[src/rtl/alu_selftest.sv]
// BIST initiator for the EX-stage ALU: corner vectors, then LFSR operands, checked against a golden model.
// Two cycles per vector (DRIVE, CHECK), done 2*NUM_VECTORS cycles after start; no backpressure, start ignored while busy.
module alu_selftest #(
   parameter int unsigned NUM_VECTORS = 256,
   parameter logic [31:0] SEED        = 32'hACE12345
) (
   input  logic        clk,
   input  logic        rst,
   input  logic        start,
   output logic [31:0] a,
   output logic [31:0] b,
   output logic [2:0]  control,
   input  logic [31:0] result,
   input  logic        zero,
   output logic        busy,
   output logic        done,
   output logic        pass,
   output logic [15:0] err_count,
   output logic [15:0] first_fail_idx
);

   localparam logic [31:0] TAPS     = 32'h80200003;
   localparam logic [15:0] LAST_IDX = 16'(NUM_VECTORS - 1);

   localparam logic [2:0] OP_ADD = 3'b010;
   localparam logic [2:0] OP_SUB = 3'b110;
   localparam logic [2:0] OP_AND = 3'b000;
   localparam logic [2:0] OP_OR  = 3'b001;
   localparam logic [2:0] OP_SLT = 3'b111;

   typedef enum logic [1:0] {
      S_IDLE,
      S_DRIVE,
      S_CHECK,
      S_DONE
   } state_t;

   state_t      state_q;
   logic [15:0] idx_q;
   logic [2:0]  op_q;
   logic [31:0] lfsr_a_q, lfsr_b_q;
   logic [31:0] a_q, b_q;
   logic [2:0]  ctl_q;
   logic        busy_q, done_q, pass_q;
   logic [15:0] err_q, ffi_q;

   logic [31:0] vec_a_d, vec_b_d;
   logic [2:0]  vec_ctl_d;
   logic [31:0] lfsr_a_d, lfsr_b_d;
   logic [31:0] exp_res;
   logic        mismatch;
   logic [15:0] err_d;
   logic        corner;

   always_comb begin
      corner = (idx_q < 16'd5);

      // op_q tracks idx mod 5 without a divider
      case (op_q)
         3'd0:    vec_ctl_d = OP_ADD;
         3'd1:    vec_ctl_d = OP_SUB;
         3'd2:    vec_ctl_d = OP_AND;
         3'd3:    vec_ctl_d = OP_OR;
         default: vec_ctl_d = OP_SLT;
      endcase

      vec_a_d = lfsr_a_q;
      vec_b_d = (idx_q[2:0] == 3'd0) ? lfsr_a_q : lfsr_b_q;
      if (corner) begin
         case (idx_q[2:0])
            3'd0: begin
               vec_a_d = 32'h0000_0000;
               vec_b_d = 32'h0000_0000;
            end
            3'd1: begin
               vec_a_d = 32'hFFFF_FFFF;
               vec_b_d = 32'h0000_0001;
            end
            3'd3: begin
               vec_a_d = 32'h0F0F_0F0F;
               vec_b_d = 32'hF0F0_F0F0;
            end
            default: begin
               vec_a_d = 32'h8000_0000;
               vec_b_d = 32'h7FFF_FFFF;
            end
         endcase
      end

      lfsr_a_d = lfsr_a_q[0] ? ((lfsr_a_q >> 1) ^ TAPS) : (lfsr_a_q >> 1);
      lfsr_b_d = lfsr_b_q[0] ? ((lfsr_b_q >> 1) ^ TAPS) : (lfsr_b_q >> 1);

      case (ctl_q)
         OP_ADD:  exp_res = a_q + b_q;
         OP_SUB:  exp_res = a_q - b_q;
         OP_AND:  exp_res = a_q & b_q;
         OP_OR:   exp_res = a_q | b_q;
         OP_SLT:  exp_res = {31'd0, ($signed(a_q) < $signed(b_q))};
         default: exp_res = 32'd0;
      endcase

      mismatch = (result != exp_res) || (zero != (exp_res == 32'd0));

      err_d = err_q;
      if (mismatch && (err_q != 16'hFFFF)) begin
         err_d = err_q + 16'd1;
      end
   end

   always_ff @(posedge clk or posedge rst) begin
      if (rst) begin
         state_q  <= S_IDLE;
         idx_q    <= 16'd0;
         op_q     <= 3'd0;
         lfsr_a_q <= SEED;
         lfsr_b_q <= ~SEED;
         a_q      <= 32'd0;
         b_q      <= 32'd0;
         ctl_q    <= 3'b000;
         busy_q   <= 1'b0;
         done_q   <= 1'b0;
         pass_q   <= 1'b0;
         err_q    <= 16'd0;
         ffi_q    <= 16'd0;
      end else begin
         case (state_q)
            S_IDLE, S_DONE: begin
               if (start) begin
                  state_q  <= S_DRIVE;
                  idx_q    <= 16'd0;
                  op_q     <= 3'd0;
                  lfsr_a_q <= SEED;
                  lfsr_b_q <= ~SEED;
                  busy_q   <= 1'b1;
                  done_q   <= 1'b0;
                  pass_q   <= 1'b0;
                  err_q    <= 16'd0;
                  ffi_q    <= 16'd0;
               end
            end
            S_DRIVE: begin
               a_q     <= vec_a_d;
               b_q     <= vec_b_d;
               ctl_q   <= vec_ctl_d;
               state_q <= S_CHECK;
            end
            S_CHECK: begin
               if (mismatch) begin
                  err_q <= err_d;
                  if (err_q == 16'd0) begin
                     ffi_q <= idx_q;
                  end
               end
               if (!corner) begin
                  lfsr_a_q <= lfsr_a_d;
                  lfsr_b_q <= lfsr_b_d;
               end
               if (idx_q == LAST_IDX) begin
                  state_q <= S_DONE;
                  busy_q  <= 1'b0;
                  done_q  <= 1'b1;
                  pass_q  <= (err_q == 16'd0) && !mismatch;
               end else begin
                  idx_q   <= idx_q + 16'd1;
                  op_q    <= (op_q == 3'd4) ? 3'd0 : op_q + 3'd1;
                  state_q <= S_DRIVE;
               end
            end
            default: state_q <= S_IDLE;
         endcase
      end
   end

   assign a              = a_q;
   assign b              = b_q;
   assign control        = ctl_q;
   assign busy           = busy_q;
   assign done           = done_q;
   assign pass           = pass_q;
   assign err_count      = err_q;
   assign first_fail_idx = ffi_q;

endmodule

[config.mk]
export PLATFORM = ihp-sg13g2
export DESIGN_NAME = alu_selftest
export DESIGN_NICKNAME = d
export VERILOG_FILES = /design/src/rtl/alu_selftest.sv
export SDC_FILE = /design/constraint.sdc
export NUM_CORES = 1
export LEC_CHECK = 0
export BUFFER_PORTS_ARGS = -buffer_cell sg13g2_buf_4
export CAP_MARGIN = 25
export CORE_MARGIN = 20
export CORE_UTILIZATION = 53
export DETAILED_ROUTE_END_ITERATION = 10
export PLACE_DENSITY = 0.73
export SYNTH_ARGS = -nofsm -noshare
export SYNTH_HDL_FRONTEND = slang
export SYNTH_SLANG_ARGS = --single-unit
[constraint.sdc]
create_clock -name clk -period 9.35 [get_ports clk]
set_input_delay 1.4025 -clock clk [delete_from_list [all_inputs] [get_ports clk]]
set_output_delay 1.4025 -clock clk [all_outputs]
set_load 0.05 [all_outputs]
==> summary.md, run 1 <==
| Metric | Value |
|---|---|
| Status | `complete, but fails checks` |
| Failing checks | `fanout limit` |
| Pwr Density | `115 nW/um^2` |
| 1st-iter DRT viols | `1,105` |
| Critical path arrival | `4.78 ns` |
| Clk root buf | `buf_8` |
| Ys flop type | `dfrbpq_1` |
| Sw Share | `34.4%` |
| Setup Fix Bufs, Post-CTS | `0` |
| Sequential group share of total power | `41.3%` |
| Seq/Total Area, Yosys | `32.8%` |
| Cell count after synthesis | `2,158` |
| Port bufs | `137` |
| Placed wire-length estimate | `56.4 mm` |
| First-pass GRT wire length | `106 mm` |
| GPL Wtd Cong | `0.564` |
| CTS tree | `done` |
| Post-CTS Resized | `0` |
| Seq cells post-synth | `187` |
| Die ar. | `72,600 sq um` |
| Num CTS Buffers | `49` |
| Required time worst endpoint | `9.59 ns` |
| Net Switching | `1.19 mW` |
| CTS Buffer Depth | `3` |
| Slew margin rel. | `78.2%` |
| Reg clk slew, reported paths | `0.03 ns` |
| Die Height | `269 microns` |
| Critical setup path kind | `register to register` |
| Post-route clock skew | `0.0106 ns` |
| Clock sink count | `187` |
| Final setup fails | `0` |
| Finished Layout Cells | `2,275` |
| Initial antenna violation count | `0` |
| Vias/cell | `7.05` |
| Final Max Tran Viols | `0` |
| Combinational share of power | `36.9%` |
| Antenna Nets Post-Route | `0` |
| Vias in the first global route | `15,300` |
| Via Count | `16,000` |
| Placed instance count | `2,221` |
| CP max-delay cell | `a221oi_1` |
| Post-synthesis cell area | `27,900 sq um` |
| # Taps | `0` |
| H-tree depth | `5` |
| Post-synth cell types | `38` |
| CP Cell Sequence | `buf_1, a221oi_1, o21ai_1, nand2_2, a221oi_1, o21ai_1, buf_1, a221oi_1, a21o_2, nand4_1, a221oi_1, a21o_1, nand4_1, or4_1, a22oi_1, buf_1, buf_1, or4_1, nand4_1` |
| Syn Area/Cell | `12.9 sq um` |
| Clock power share | `21.9%` |
| Static Leak | `1530 nW` |
| Max-fanout violation count | `1` |
| Worst Tran Pin Value | `0.546 ns` |
| RSZ-0062 raised after global routing | `no` |
| Drt first pass iters | `5` |
| Worst setup SP type | `register` |
| DRC | `0` |
| Die Wd | `269 microns` |
| Core Box Area | `51,900 sq um` |
| Main area contributors after synthesis | `dfrbpq_1 33%, o21ai_1 8.6%, nand2_1 6.3%` |
| Fin crit share | `48.5%` |
| Ant. Diodes | `0` |
| Largest net degree at the start of global routing | `17` |
| Worst Path Max Fanout | `8` |
| Max rail drop VDD | `2.16 mV` |
| Ys Warns | `1` |
| Max Clk Rate | `221 MHz` |
| Count leader, synth | `o21ai_1` |
| Row count | `60` |
| Top cell type by total area after synthesis | `dfrbpq_1` |
| I/O pin total | `138` |
| Nets | `2,308` |
| Hold WC Path Type | `register to register` |
| Layout cell share with drive strength beyond 1 | `9.01%` |
| Post-synth top cells | `266 x o21ai_1, 244 x nand2_1, 213 x buf_1, 187 x dfrbpq_1, 177 x a21oi_1` |
| Post-Route WL | `69.0 mm` |
| WL/cell | `30.3 microns` |
| Cts hold-fix bufs | `0` |
| Overflow left after global routing | `0` |
| Mapped Nets | `2,194` |
| GRT Total Usage | `12.2%` |
| Final TNS setup | `0 ns` |
| Fin crit period | `4.53 ns` |
| Max incr delay on CP | `0.51 ns` |
| Worst-skew pair later-pin latency | `0.37 ns` |
| P_int | `2.28 mW` |
| Area Overhead vs Synth | `8.55%` |
| Fin. Hold Viols | `0` |
| Yosys top cell area share | `32.8%` |
| CP Capture Type | `register` |
| Initial Utilization | `53.8%` |
| Max cap viols | `0` |
==> flip-flops by register name, indices dropped and copies added, names as in the netlist <==
name	cells
idx_q	16
err_count	16
first_fail_idx	16
op_q	3
b	32
lfsr_b_q	32
done	1
pass	1
state_q	2
lfsr_a_q	32
a	32
busy	1
control	3
==> metal layers <==
metal	part of all wire [%]	track usage (%)	wire length (microns)	vias up
Metal5	0.20	0.00473	140	-
Metal4	7.3	0.784	5060	17
Metal1	-	-	-	7821
Metal2	47	29.6	32800	7469
Metal3	45	19.5	31100	728
==> through the flow <==
step / hold slack [ns] / setup WS, ns / power (mW) / instance area [sq um] / util [%]
after floorplan: 0.269 / 4.57 / 2.38 / 27900 / -
after global placement: 0.286 / 5.13 / 2.67 / 28800 / 55.4
after detailed placement: 0.283 / 4.98 / 2.69 / 28800 / 55.4
after CTS: 0.291 / 4.98 / 3.45 / 30300 / 58.4
after global routing: 0.308 / 4.56 / 3.64 / 30300 / 58.4
final: 0.288 / 4.82 / 3.47 / 30300 / 58.4
==> power groups by stage <==
stage	combinational [mW]	sequential, mW	clock, mW
after global routing	1.39	1.45	0.794
after CTS	1.26	1.43	0.762
after floorplan	0.878	1.50	0
final	1.28	1.43	0.760
after global placement	1.23	1.43	0
after detailed placement	1.25	1.44	0
==> area by class of cell <==
class,count,area (sq um)
clock buffers,49,1500
multi-input cells,1599,15600
clock inverters,5,27.2
inverters,92,503
flip-flops and latches,187,9160
fillers,2863,21600
repair buffers,343,3480
==> critical path: cells and delay by family, from the launching register on <==
kind	cells	cell delay (ns)
buffers and inverters	4	0.79
flip-flops	1	0.20
AND/OR/NAND/NOR	6	0.88
AO/OA/AOI/OAI	9	2.55
==> final timing paths <==
kind / startpoint / end / slack, ns / depth (start not counted)
setup reg to reg: b[2] / err_count[9] / 4.82 / 19
setup / recovery: b[2] / err_count[9] / 4.82 / 19
min in group asynchronous: rst / a[7] / 1.38 / 2
max in group asynchronous: rst / b[28] / 6.47 / 8
hold / removal: done / done / 0.29 / 2
hold reg to reg: done / done / 0.29 / 2
==> kinds of logic after synthesis <==
| logic type | count (synthesis) | synth area share [%] |
|---|---|---|
| AND/OR/NAND/NOR | 869 | 27.4 |
| AO/OA/AOI/OAI | 626 | 22.7 |
| buffers and inverters | 372 | 11.2 |
| flip-flops | 187 | 32.8 |
| XOR/XNOR | 70 | 3.64 |
| multiplexers | 34 | 2.21 |
==> placed cells by master, fill, tap and decap left out, drive strengths merged, types with 16 or more instances in the layout <==
| cell type | synthesis | routed |
|---|---|---|
| a21o | 50 | 50 |
| a21oi | 178 | 178 |
| a221oi | 66 | 66 |
| a22oi | 66 | 66 |
| and2 | 50 | 50 |
| buf | 280 | 392 |
| dfrbpq | 187 | 187 |
| inv | 92 | 97 |
| mux2 | 34 | 34 |
| nand2 | 245 | 245 |
| nand2b | 54 | 54 |
| nand3 | 77 | 77 |
| nand3b | 16 | 16 |
| nand4 | 37 | 37 |
| nor2 | 171 | 171 |
| nor2b | 40 | 40 |
| nor3 | 59 | 59 |
| nor4 | 32 | 32 |
| o21ai | 266 | 266 |
| or2 | 32 | 32 |
| or4 | 16 | 16 |
| xnor2 | 36 | 36 |
| xor2 | 34 | 34 |
No activity file was read; power rests on OpenSTA's default activity.
==> run 2: changes to the inputs <==
clock period = 4.4 ns   (was 9.35 ns; I/O delays follow)
==> summary.md, run 2 (synthesized netlist as in run 1, its figures left out) <==
| Metric | Value |
|---|---|
| Max rail drop VDD | `4.01 mV (+85%)` |
| GPL Wtd Cong | `0.546 (-3.1%)` |
| Critical setup path kind | `register to register` |
| Place WS | `0.342 ns (-4.64 ns)` |
| Fin crit period | `3.99 ns (-0.544 ns)` |
| Die ar. | `72,600 sq um (unchanged)` |
| Net Switching | `2.56 mW (+110%)` |
| Nets | `2,314 (+0.26%)` |
| CP Capture Type | `register` |
| P_int | `4.84 mW (+110%)` |
| I/O pin total | `138 (unchanged)` |
| Max incr delay on CP | `0.40 ns (-0.11 ns)` |
| Ant. Diodes | `0 (unchanged)` |
| CP max-delay cell | `a221oi_1` |
| Worst-skew pair later-pin latency | `0.38 ns (about the same)` |
| Pwr Density | `244 nW/um^2 (+110%)` |
| Finished Layout Cells | `2,281 (+0.26%)` |
| Max cap viols | `0 (unchanged)` |
| Reg clk slew, reported paths | `0.03 ns (about the same)` |
| Combinational share of power | `37.0% (about the same)` |
| Static Leak | `1510 nW (-1.1%)` |
| Slew margin rel. | `79.7% (+1.5 points)` |
| Worst Path Max Fanout | `8 (unchanged)` |
| Area Overhead vs Synth | `8.76%` |
| Initial Utilization | `53.8% (unchanged)` |
| Status | `complete, but fails checks` |
| CP Cell Sequence | `buf_1, nand2b_1, o21ai_1, o21ai_1, nand4_1, buf_1, a221oi_1, o21ai_1, nand3b_1, nor3_1, nand4_1, nor4_1, nand4_1, or4_1, a21oi_2, a21o_2, buf_1, a21oi_1, nor3_1` |
| First-pass GRT wire length | `107 mm (+0.98%)` |
| Core Box Area | `51,900 sq um (unchanged)` |
| Leading cell type in the layout, fill and taps excluded | `o21ai_1` |
| # Taps | `0 (unchanged)` |
| Hold WC Path Type | `register to register` |
| GRT Total Usage | `12.3% (+0.14 points)` |
| Clock power share | `21.9% (about the same)` |
| CTS Buffer Depth | `3 (unchanged)` |
| Final setup margin | `0.412 ns (-4.41 ns)` |
| Storage cell area | `9160 sq um (unchanged)` |
| Max Clk Rate | `251 MHz (+14%)` |
| Sw Share | `34.6% (+0.22 points)` |
| Antenna Nets Post-Route | `0 (unchanged)` |
| Sequential group share of total power | `41.0% (-0.3 points)` |
| Overflow left after global routing | `0 (unchanged)` |
| Final TNS setup | `0 ns (unchanged)` |
| DRC | `0 (unchanged)` |
| Failing checks | `fanout limit` |
| Fin. Hold Viols | `0 (unchanged)` |
| Post-route clock skew | `0.0109 ns (+0.000252 ns)` |
| Placed instance count | `2,224 (+0.14%)` |
| Final Max Tran Viols | `0 (unchanged)` |
| CTS tree | `done` |
| Max-fanout violation count | `1 (unchanged)` |
| Most frequent cells in the layout | `266 x o21ai_1, 244 x nand2_1, 211 x buf_1, 187 x dfrbpq_1, 177 x a21oi_1` |
| Fin Hold WS | `0.290 ns (+0.00225 ns)` |
| Cts hold-fix bufs | `0 (unchanged)` |
| Drt first pass iters | `7 (+2)` |
| Final setup fails | `0 (unchanged)` |
| Clk root buf | `buf_8` |
| Vias/cell | `7.13 (+1.2%)` |
| Critical path arrival | `4.22 ns (-0.56 ns)` |
| Setup Fix Bufs, Post-CTS | `0 (unchanged)` |
| Final Core Density | `58.5% (+0.12 points)` |
| Required time worst endpoint | `4.63 ns (-4.96 ns)` |
| Port bufs | `137 (unchanged)` |
| Post-Route WL | `70.2 mm (+1.7%)` |
| Post-CTS Resized | `0 (unchanged)` |
| Die Wd | `269 microns (unchanged)` |
| Vias in the first global route | `15,500 (+1.5%)` |
| H-tree depth | `5 (unchanged)` |
| RSZ-0062 raised after global routing | `no` |
| Worst setup SP type | `register` |
| Largest net degree at the start of global routing | `17 (unchanged)` |
| Num CTS Buffers | `49 (unchanged)` |
| Worst Tran Pin Value | `0.508 ns (-0.0371 ns)` |
| Multi-input logic area | `15,600 sq um (unchanged)` |
| Via Count | `16,300 (+1.4%)` |
| Initial antenna violation count | `0 (unchanged)` |
| Row count | `60 (unchanged)` |
| Die Height | `269 microns (unchanged)` |
| WL/cell | `30.8 microns (+1.5%)` |
| Placed wire-length estimate | `57.1 mm (+1.2%)` |
| Clock sink count | `187 (unchanged)` |
| # fillers | `2,928 (+2.3%)` |
| Layout cell share with drive strength beyond 1 | `9.03% (+0.020 points)` |
| 1st-iter DRT viols | `1,108 (+0.27%)` |
| Fin crit share | `90.6% (+42 points)` |
[run 2: cell count changes in the layout (fill, tap and decap cells not counted), sizes merged]
cell,before,now
buf,392,398
[run 2: final timing paths]
kind / start / endpoint / slack, ns / cells after the start
min in group asynchronous: rst / idx_q[3] / 0.67 / 2
worst min register to register: lfsr_b_q[28] / lfsr_b_q[27] / 0.29 / 1
worst min-delay path: lfsr_b_q[28] / lfsr_b_q[27] / 0.29 / 1
worst max register to register: b[4] / err_count[14] / 0.41 / 19
worst max-delay path: b[4] / err_count[14] / 0.41 / 19
max in group asynchronous: rst / err_count[10] / 2.57 / 7
[run 2: power groups by stage]
| stage | clock (mW) | sequential [mW] | combinational, mW |
|---|---|---|---|
| floorplan | 0 | 3.19 | 1.87 |
| global placement | 0 | 3.04 | 2.64 |
| detailed placement | 0 | 3.05 | 2.69 |
| CTS | 1.62 | 3.03 | 2.70 |
| global route | 1.69 | 3.07 | 2.98 |
| finish | 1.62 | 3.04 | 2.74 |
[run 2: area by class of cell]
class | instances | area share, %
multi-input combinational | 1599 | 51.5
sequential | 187 | 30.2
timing repair buffer | 349 | 11.7
clock buffer | 49 | 4.95
inverter | 92 | 1.66
clock inverter | 5 | 0.0896
[run 2: metal layers]
| layer | up-vias | wire [microns] | track usage (%) |
|---|---|---|---|
| Metal4 | 27 | 5050 | 0.718 |
| Metal2 | 7618 | 33100 | 29.4 |
| Metal3 | 793 | 31900 | 20.2 |
| Metal1 | 7825 | - | - |
| Metal5 | - | 264 | 0.0520 |
[run 2: critical path, delay by kind of cell (launching register included)]
kind                   cells  cell delay, ns
buffers and inverters      3            0.58
DFF                        1            0.27
AOI/OAI and AO/OA          7            1.19
and+or+nand+nor            9            1.79
[run 2: through the flow]
stage          instance area, sq um  power, mW
2_1_floorplan                 27900       5.05
3_3_place_gp                  28800       5.68
3_5_place_dp                  28800       5.73
4_1_cts                       30300       7.35
5_1_grt                       30400       7.75
6_report                      30400       7.41
==> run 3: changes to the inputs <==
CORE_MARGIN = unset   (was 20)
==> summary.md, run 3 (synthesized netlist as in run 1, its figures left out) <==
| Metric | Value |
|---|---|
| Status | `complete, but fails checks` |
| Failing checks | `fanout limit` |
| Hold WC Path Type | `register to register` |
| Buf+Inv Stages, Crit Path | `3 (unchanged)` |
| CP Capture Type | `register` |
| Core Box Area | `51,900 sq um (unchanged)` |
| Worst setup SP type | `register` |
| Worst hold start | `lfsr_a_q[13]` |
| Via Count | `16,400 (+0.88%)` |
| CTS Buffer Depth | `3 (unchanged)` |
| Max cap viols | `0 (unchanged)` |
| Overflow left after global routing | `0 (unchanged)` |
| Leading cell type in the layout, fill and taps excluded | `o21ai_1` |
| Slew margin rel. | `81.0% (+1.3 points)` |
| Sequential group share of total power | `41.0% (about the same)` |
| Max incr delay on CP | `0.38 ns (-0.02 ns)` |
| Reg-to-reg endpoint | `first_fail_idx[6]` |
| R2R setup slack | `0.43 ns (about the same)` |
| Storage cell area | `9160 sq um (unchanged)` |
| Vias in the first global route | `15,600 (+0.20%)` |
| Max Clk Rate | `252 MHz (+0.32%)` |
| Placed wire-length estimate | `57.3 mm (+0.28%)` |
| Final TNS setup | `0 ns (unchanged)` |
| Initial antenna violation count | `0 (unchanged)` |
| DRC | `0 (unchanged)` |
| Clock power share | `21.9% (about the same)` |
| Layout cell share with drive strength beyond 1 | `9.28% (+0.25 points)` |
| Max rail drop VDD | `3.44 mV (-14%)` |
| Post-Route WL | `70.7 mm (+0.67%)` |
| Static Leak | `1520 nW (+0.45%)` |
| WL/cell | `31.0 microns (+0.53%)` |
| P_int | `4.84 mW (about the same)` |
| Pwr Density | `244 nW/um^2 (about the same)` |
| Ant. Diodes | `0 (unchanged)` |
| First-pass GRT wire length | `108 mm (+1.1%)` |
| Most frequent cells in the layout | `266 x o21ai_1, 244 x nand2_1, 208 x buf_1, 187 x dfrbpq_1, 177 x a21oi_1` |
| CP max-delay cell | `a221oi_1` |
| Max-fanout violation count | `1 (unchanged)` |
| Combinational share of power | `37.1% (about the same)` |
| Critical path arrival | `4.22 ns (about the same)` |
| Final setup fails | `0 (unchanged)` |
| CP Cell Sequence | `buf_1, nand2b_1, o21ai_1, o21ai_1, nand4_1, buf_1, a221oi_1, o21ai_1, nand3b_1, nor3_1, nand4_1, nor4_1, nand4_1, or4_1, a21oi_2, a21o_2, and2_1, buf_1, o21ai_1` |
| 1st-iter DRT viols | `1,351 (+22%)` |
| Area Overhead vs Synth | `8.88%` |
| Die Height | `264 microns (-1.9%)` |
| CTS tree | `done` |
| Largest net degree at the start of global routing | `17 (unchanged)` |
| # fillers | `2,874 (-1.8%)` |
| Drt first pass iters | `5 (-2)` |
| Nets | `2,317 (+0.13%)` |
| Cts hold-fix bufs | `0 (unchanged)` |
| Fin crit share | `90.3% (-0.29 points)` |
| I/O pin total | `138 (unchanged)` |
| Fin crit period | `3.97 ns (-0.0128 ns)` |
| Worst r2r src | `b[4]` |
| Num CTS Buffers | `49 (unchanged)` |
| # Taps | `0 (unchanged)` |
| GPL Wtd Cong | `0.522 (-4.3%)` |
| H-tree depth | `5 (unchanged)` |
| Antenna Nets Post-Route | `0 (unchanged)` |
| Fin. Hold Viols | `0 (unchanged)` |
| End of the worst hold path | `lfsr_a_q[13]` |
| Clk root buf | `buf_8` |
| Row count | `60 (unchanged)` |
| Vias/cell | `7.18 (+0.75%)` |
| Worst r2r path cells | `19 (unchanged)` |
| Required time worst endpoint | `4.64 ns (about the same)` |
| Final Max Tran Viols | `0 (unchanged)` |
| GRT Total Usage | `13.0% (+0.65 points)` |
| Critical setup path kind | `register to register` |
| Port bufs | `137 (unchanged)` |
| Fin Hold WS | `0.296 ns (+0.00574 ns)` |
| CP most frequent cell | `o21ai_1` |
| Worst-skew pair later-pin latency | `0.37 ns (about the same)` |
| Worst Path Max Fanout | `8 (unchanged)` |
| Die ar. | `70,000 sq um (-3.7%)` |
| Clock sink count | `187 (unchanged)` |
| Die Wd | `264 microns (-1.9%)` |
| CP delay by family, top | `simple AND/OR/NAND/NOR gates` |
| Multi-input logic area | `15,600 sq um (unchanged)` |
| Post-route clock skew | `0.00758 ns (-0.00329 ns)` |
| Initial Utilization | `53.8% (unchanged)` |
| Net Switching | `2.58 mW (+0.48%)` |
| Sw Share | `34.7% (+0.11 points)` |
| Hold path depth | `2 (+1)` |
| Reg clk slew, reported paths | `0.03 ns (about the same)` |
| Worst Tran Pin Value | `0.477 ns (-0.0314 ns)` |
| RSZ-0062 raised after global routing | `no` |
-- run 3: cell count changes in the layout (fill, tap and decap cells not counted) --
cell	before	now
buf_1	211	208
buf_2	0	6
-- run 3: worst max-delay path by stage --
stage	from	end	slack (ns)	cells past startpoint
floorplan	rst	a[0]	0.36	1
global placement	b[4]	err_count[9]	0.46	19
CTS	b[4]	err_count[9]	0.38	19
detailed placement	b[4]	err_count[9]	0.39	19
finish	b[4]	first_fail_idx[6]	0.43	19
global route	b[4]	first_fail_idx[6]	0.11	19
-- run 3: cell type report --
cell class              count  share of cell area (%)
inverters                  92                    1.65
repair buffers            352                    11.8
clock inverters             5                  0.0895
clock buffers              49                    4.95
flip-flops and latches    187                    30.1
multi-input cells        1599                    51.4
-- run 3: worst register-to-register path: cells and delay by family, from the launching register on --
kind	cells	stage delay [ns]
and+or+nand+nor	9	1.84
AOI/OAI and AO/OA	7	1.20
buffers and inverters	3	0.56
DFF	1	0.25
-- run 3: power by group through the flow --
stage / logic, mW / registers [mW] / clock network, mW
final: 2.75 / 3.04 / 1.62
after global routing: 2.96 / 3.08 / 1.70
after CTS: 2.70 / 3.04 / 1.62
after detailed placement: 2.69 / 3.06 / 0
after global placement: 2.64 / 3.04 / 0
after floorplan: 1.87 / 3.19 / 0
-- run 3: repair_timing --
action	CTS	global route
gates resized for setup	0	0
setup buffers	0	3
setup endpoints to repair	0	7
-- run 3: per-layer routing --
layer	track usage (%)	up-vias	routed length, microns	share of wire [%]
Metal2	31.4	7696	33100	47
Metal1	-	7833	-	-
Metal3	20.7	847	31700	45
Metal5	0.0796	-	301	0.43
Metal4	0.820	30	5560	7.9
-- run 3: stage by stage --
| stage | utilization, % | setup WS [ns] | cell area [sq um] | power (mW) | std cells |
|---|---|---|---|---|---|
| CTS | 58.5 | 0.376 | 30400 | 7.36 | 2281 |
| floorplan | - | 0.359 | 27900 | 5.05 | 2158 |
| global route | 58.5 | 0.106 | 30400 | 7.74 | 2284 |
| detailed placement | 55.5 | 0.385 | 28800 | 5.74 | 2227 |
| global placement | 55.5 | 0.465 | 28800 | 5.69 | 2227 |
| finish | 58.5 | 0.425 | 30400 | 7.42 | 2284 |
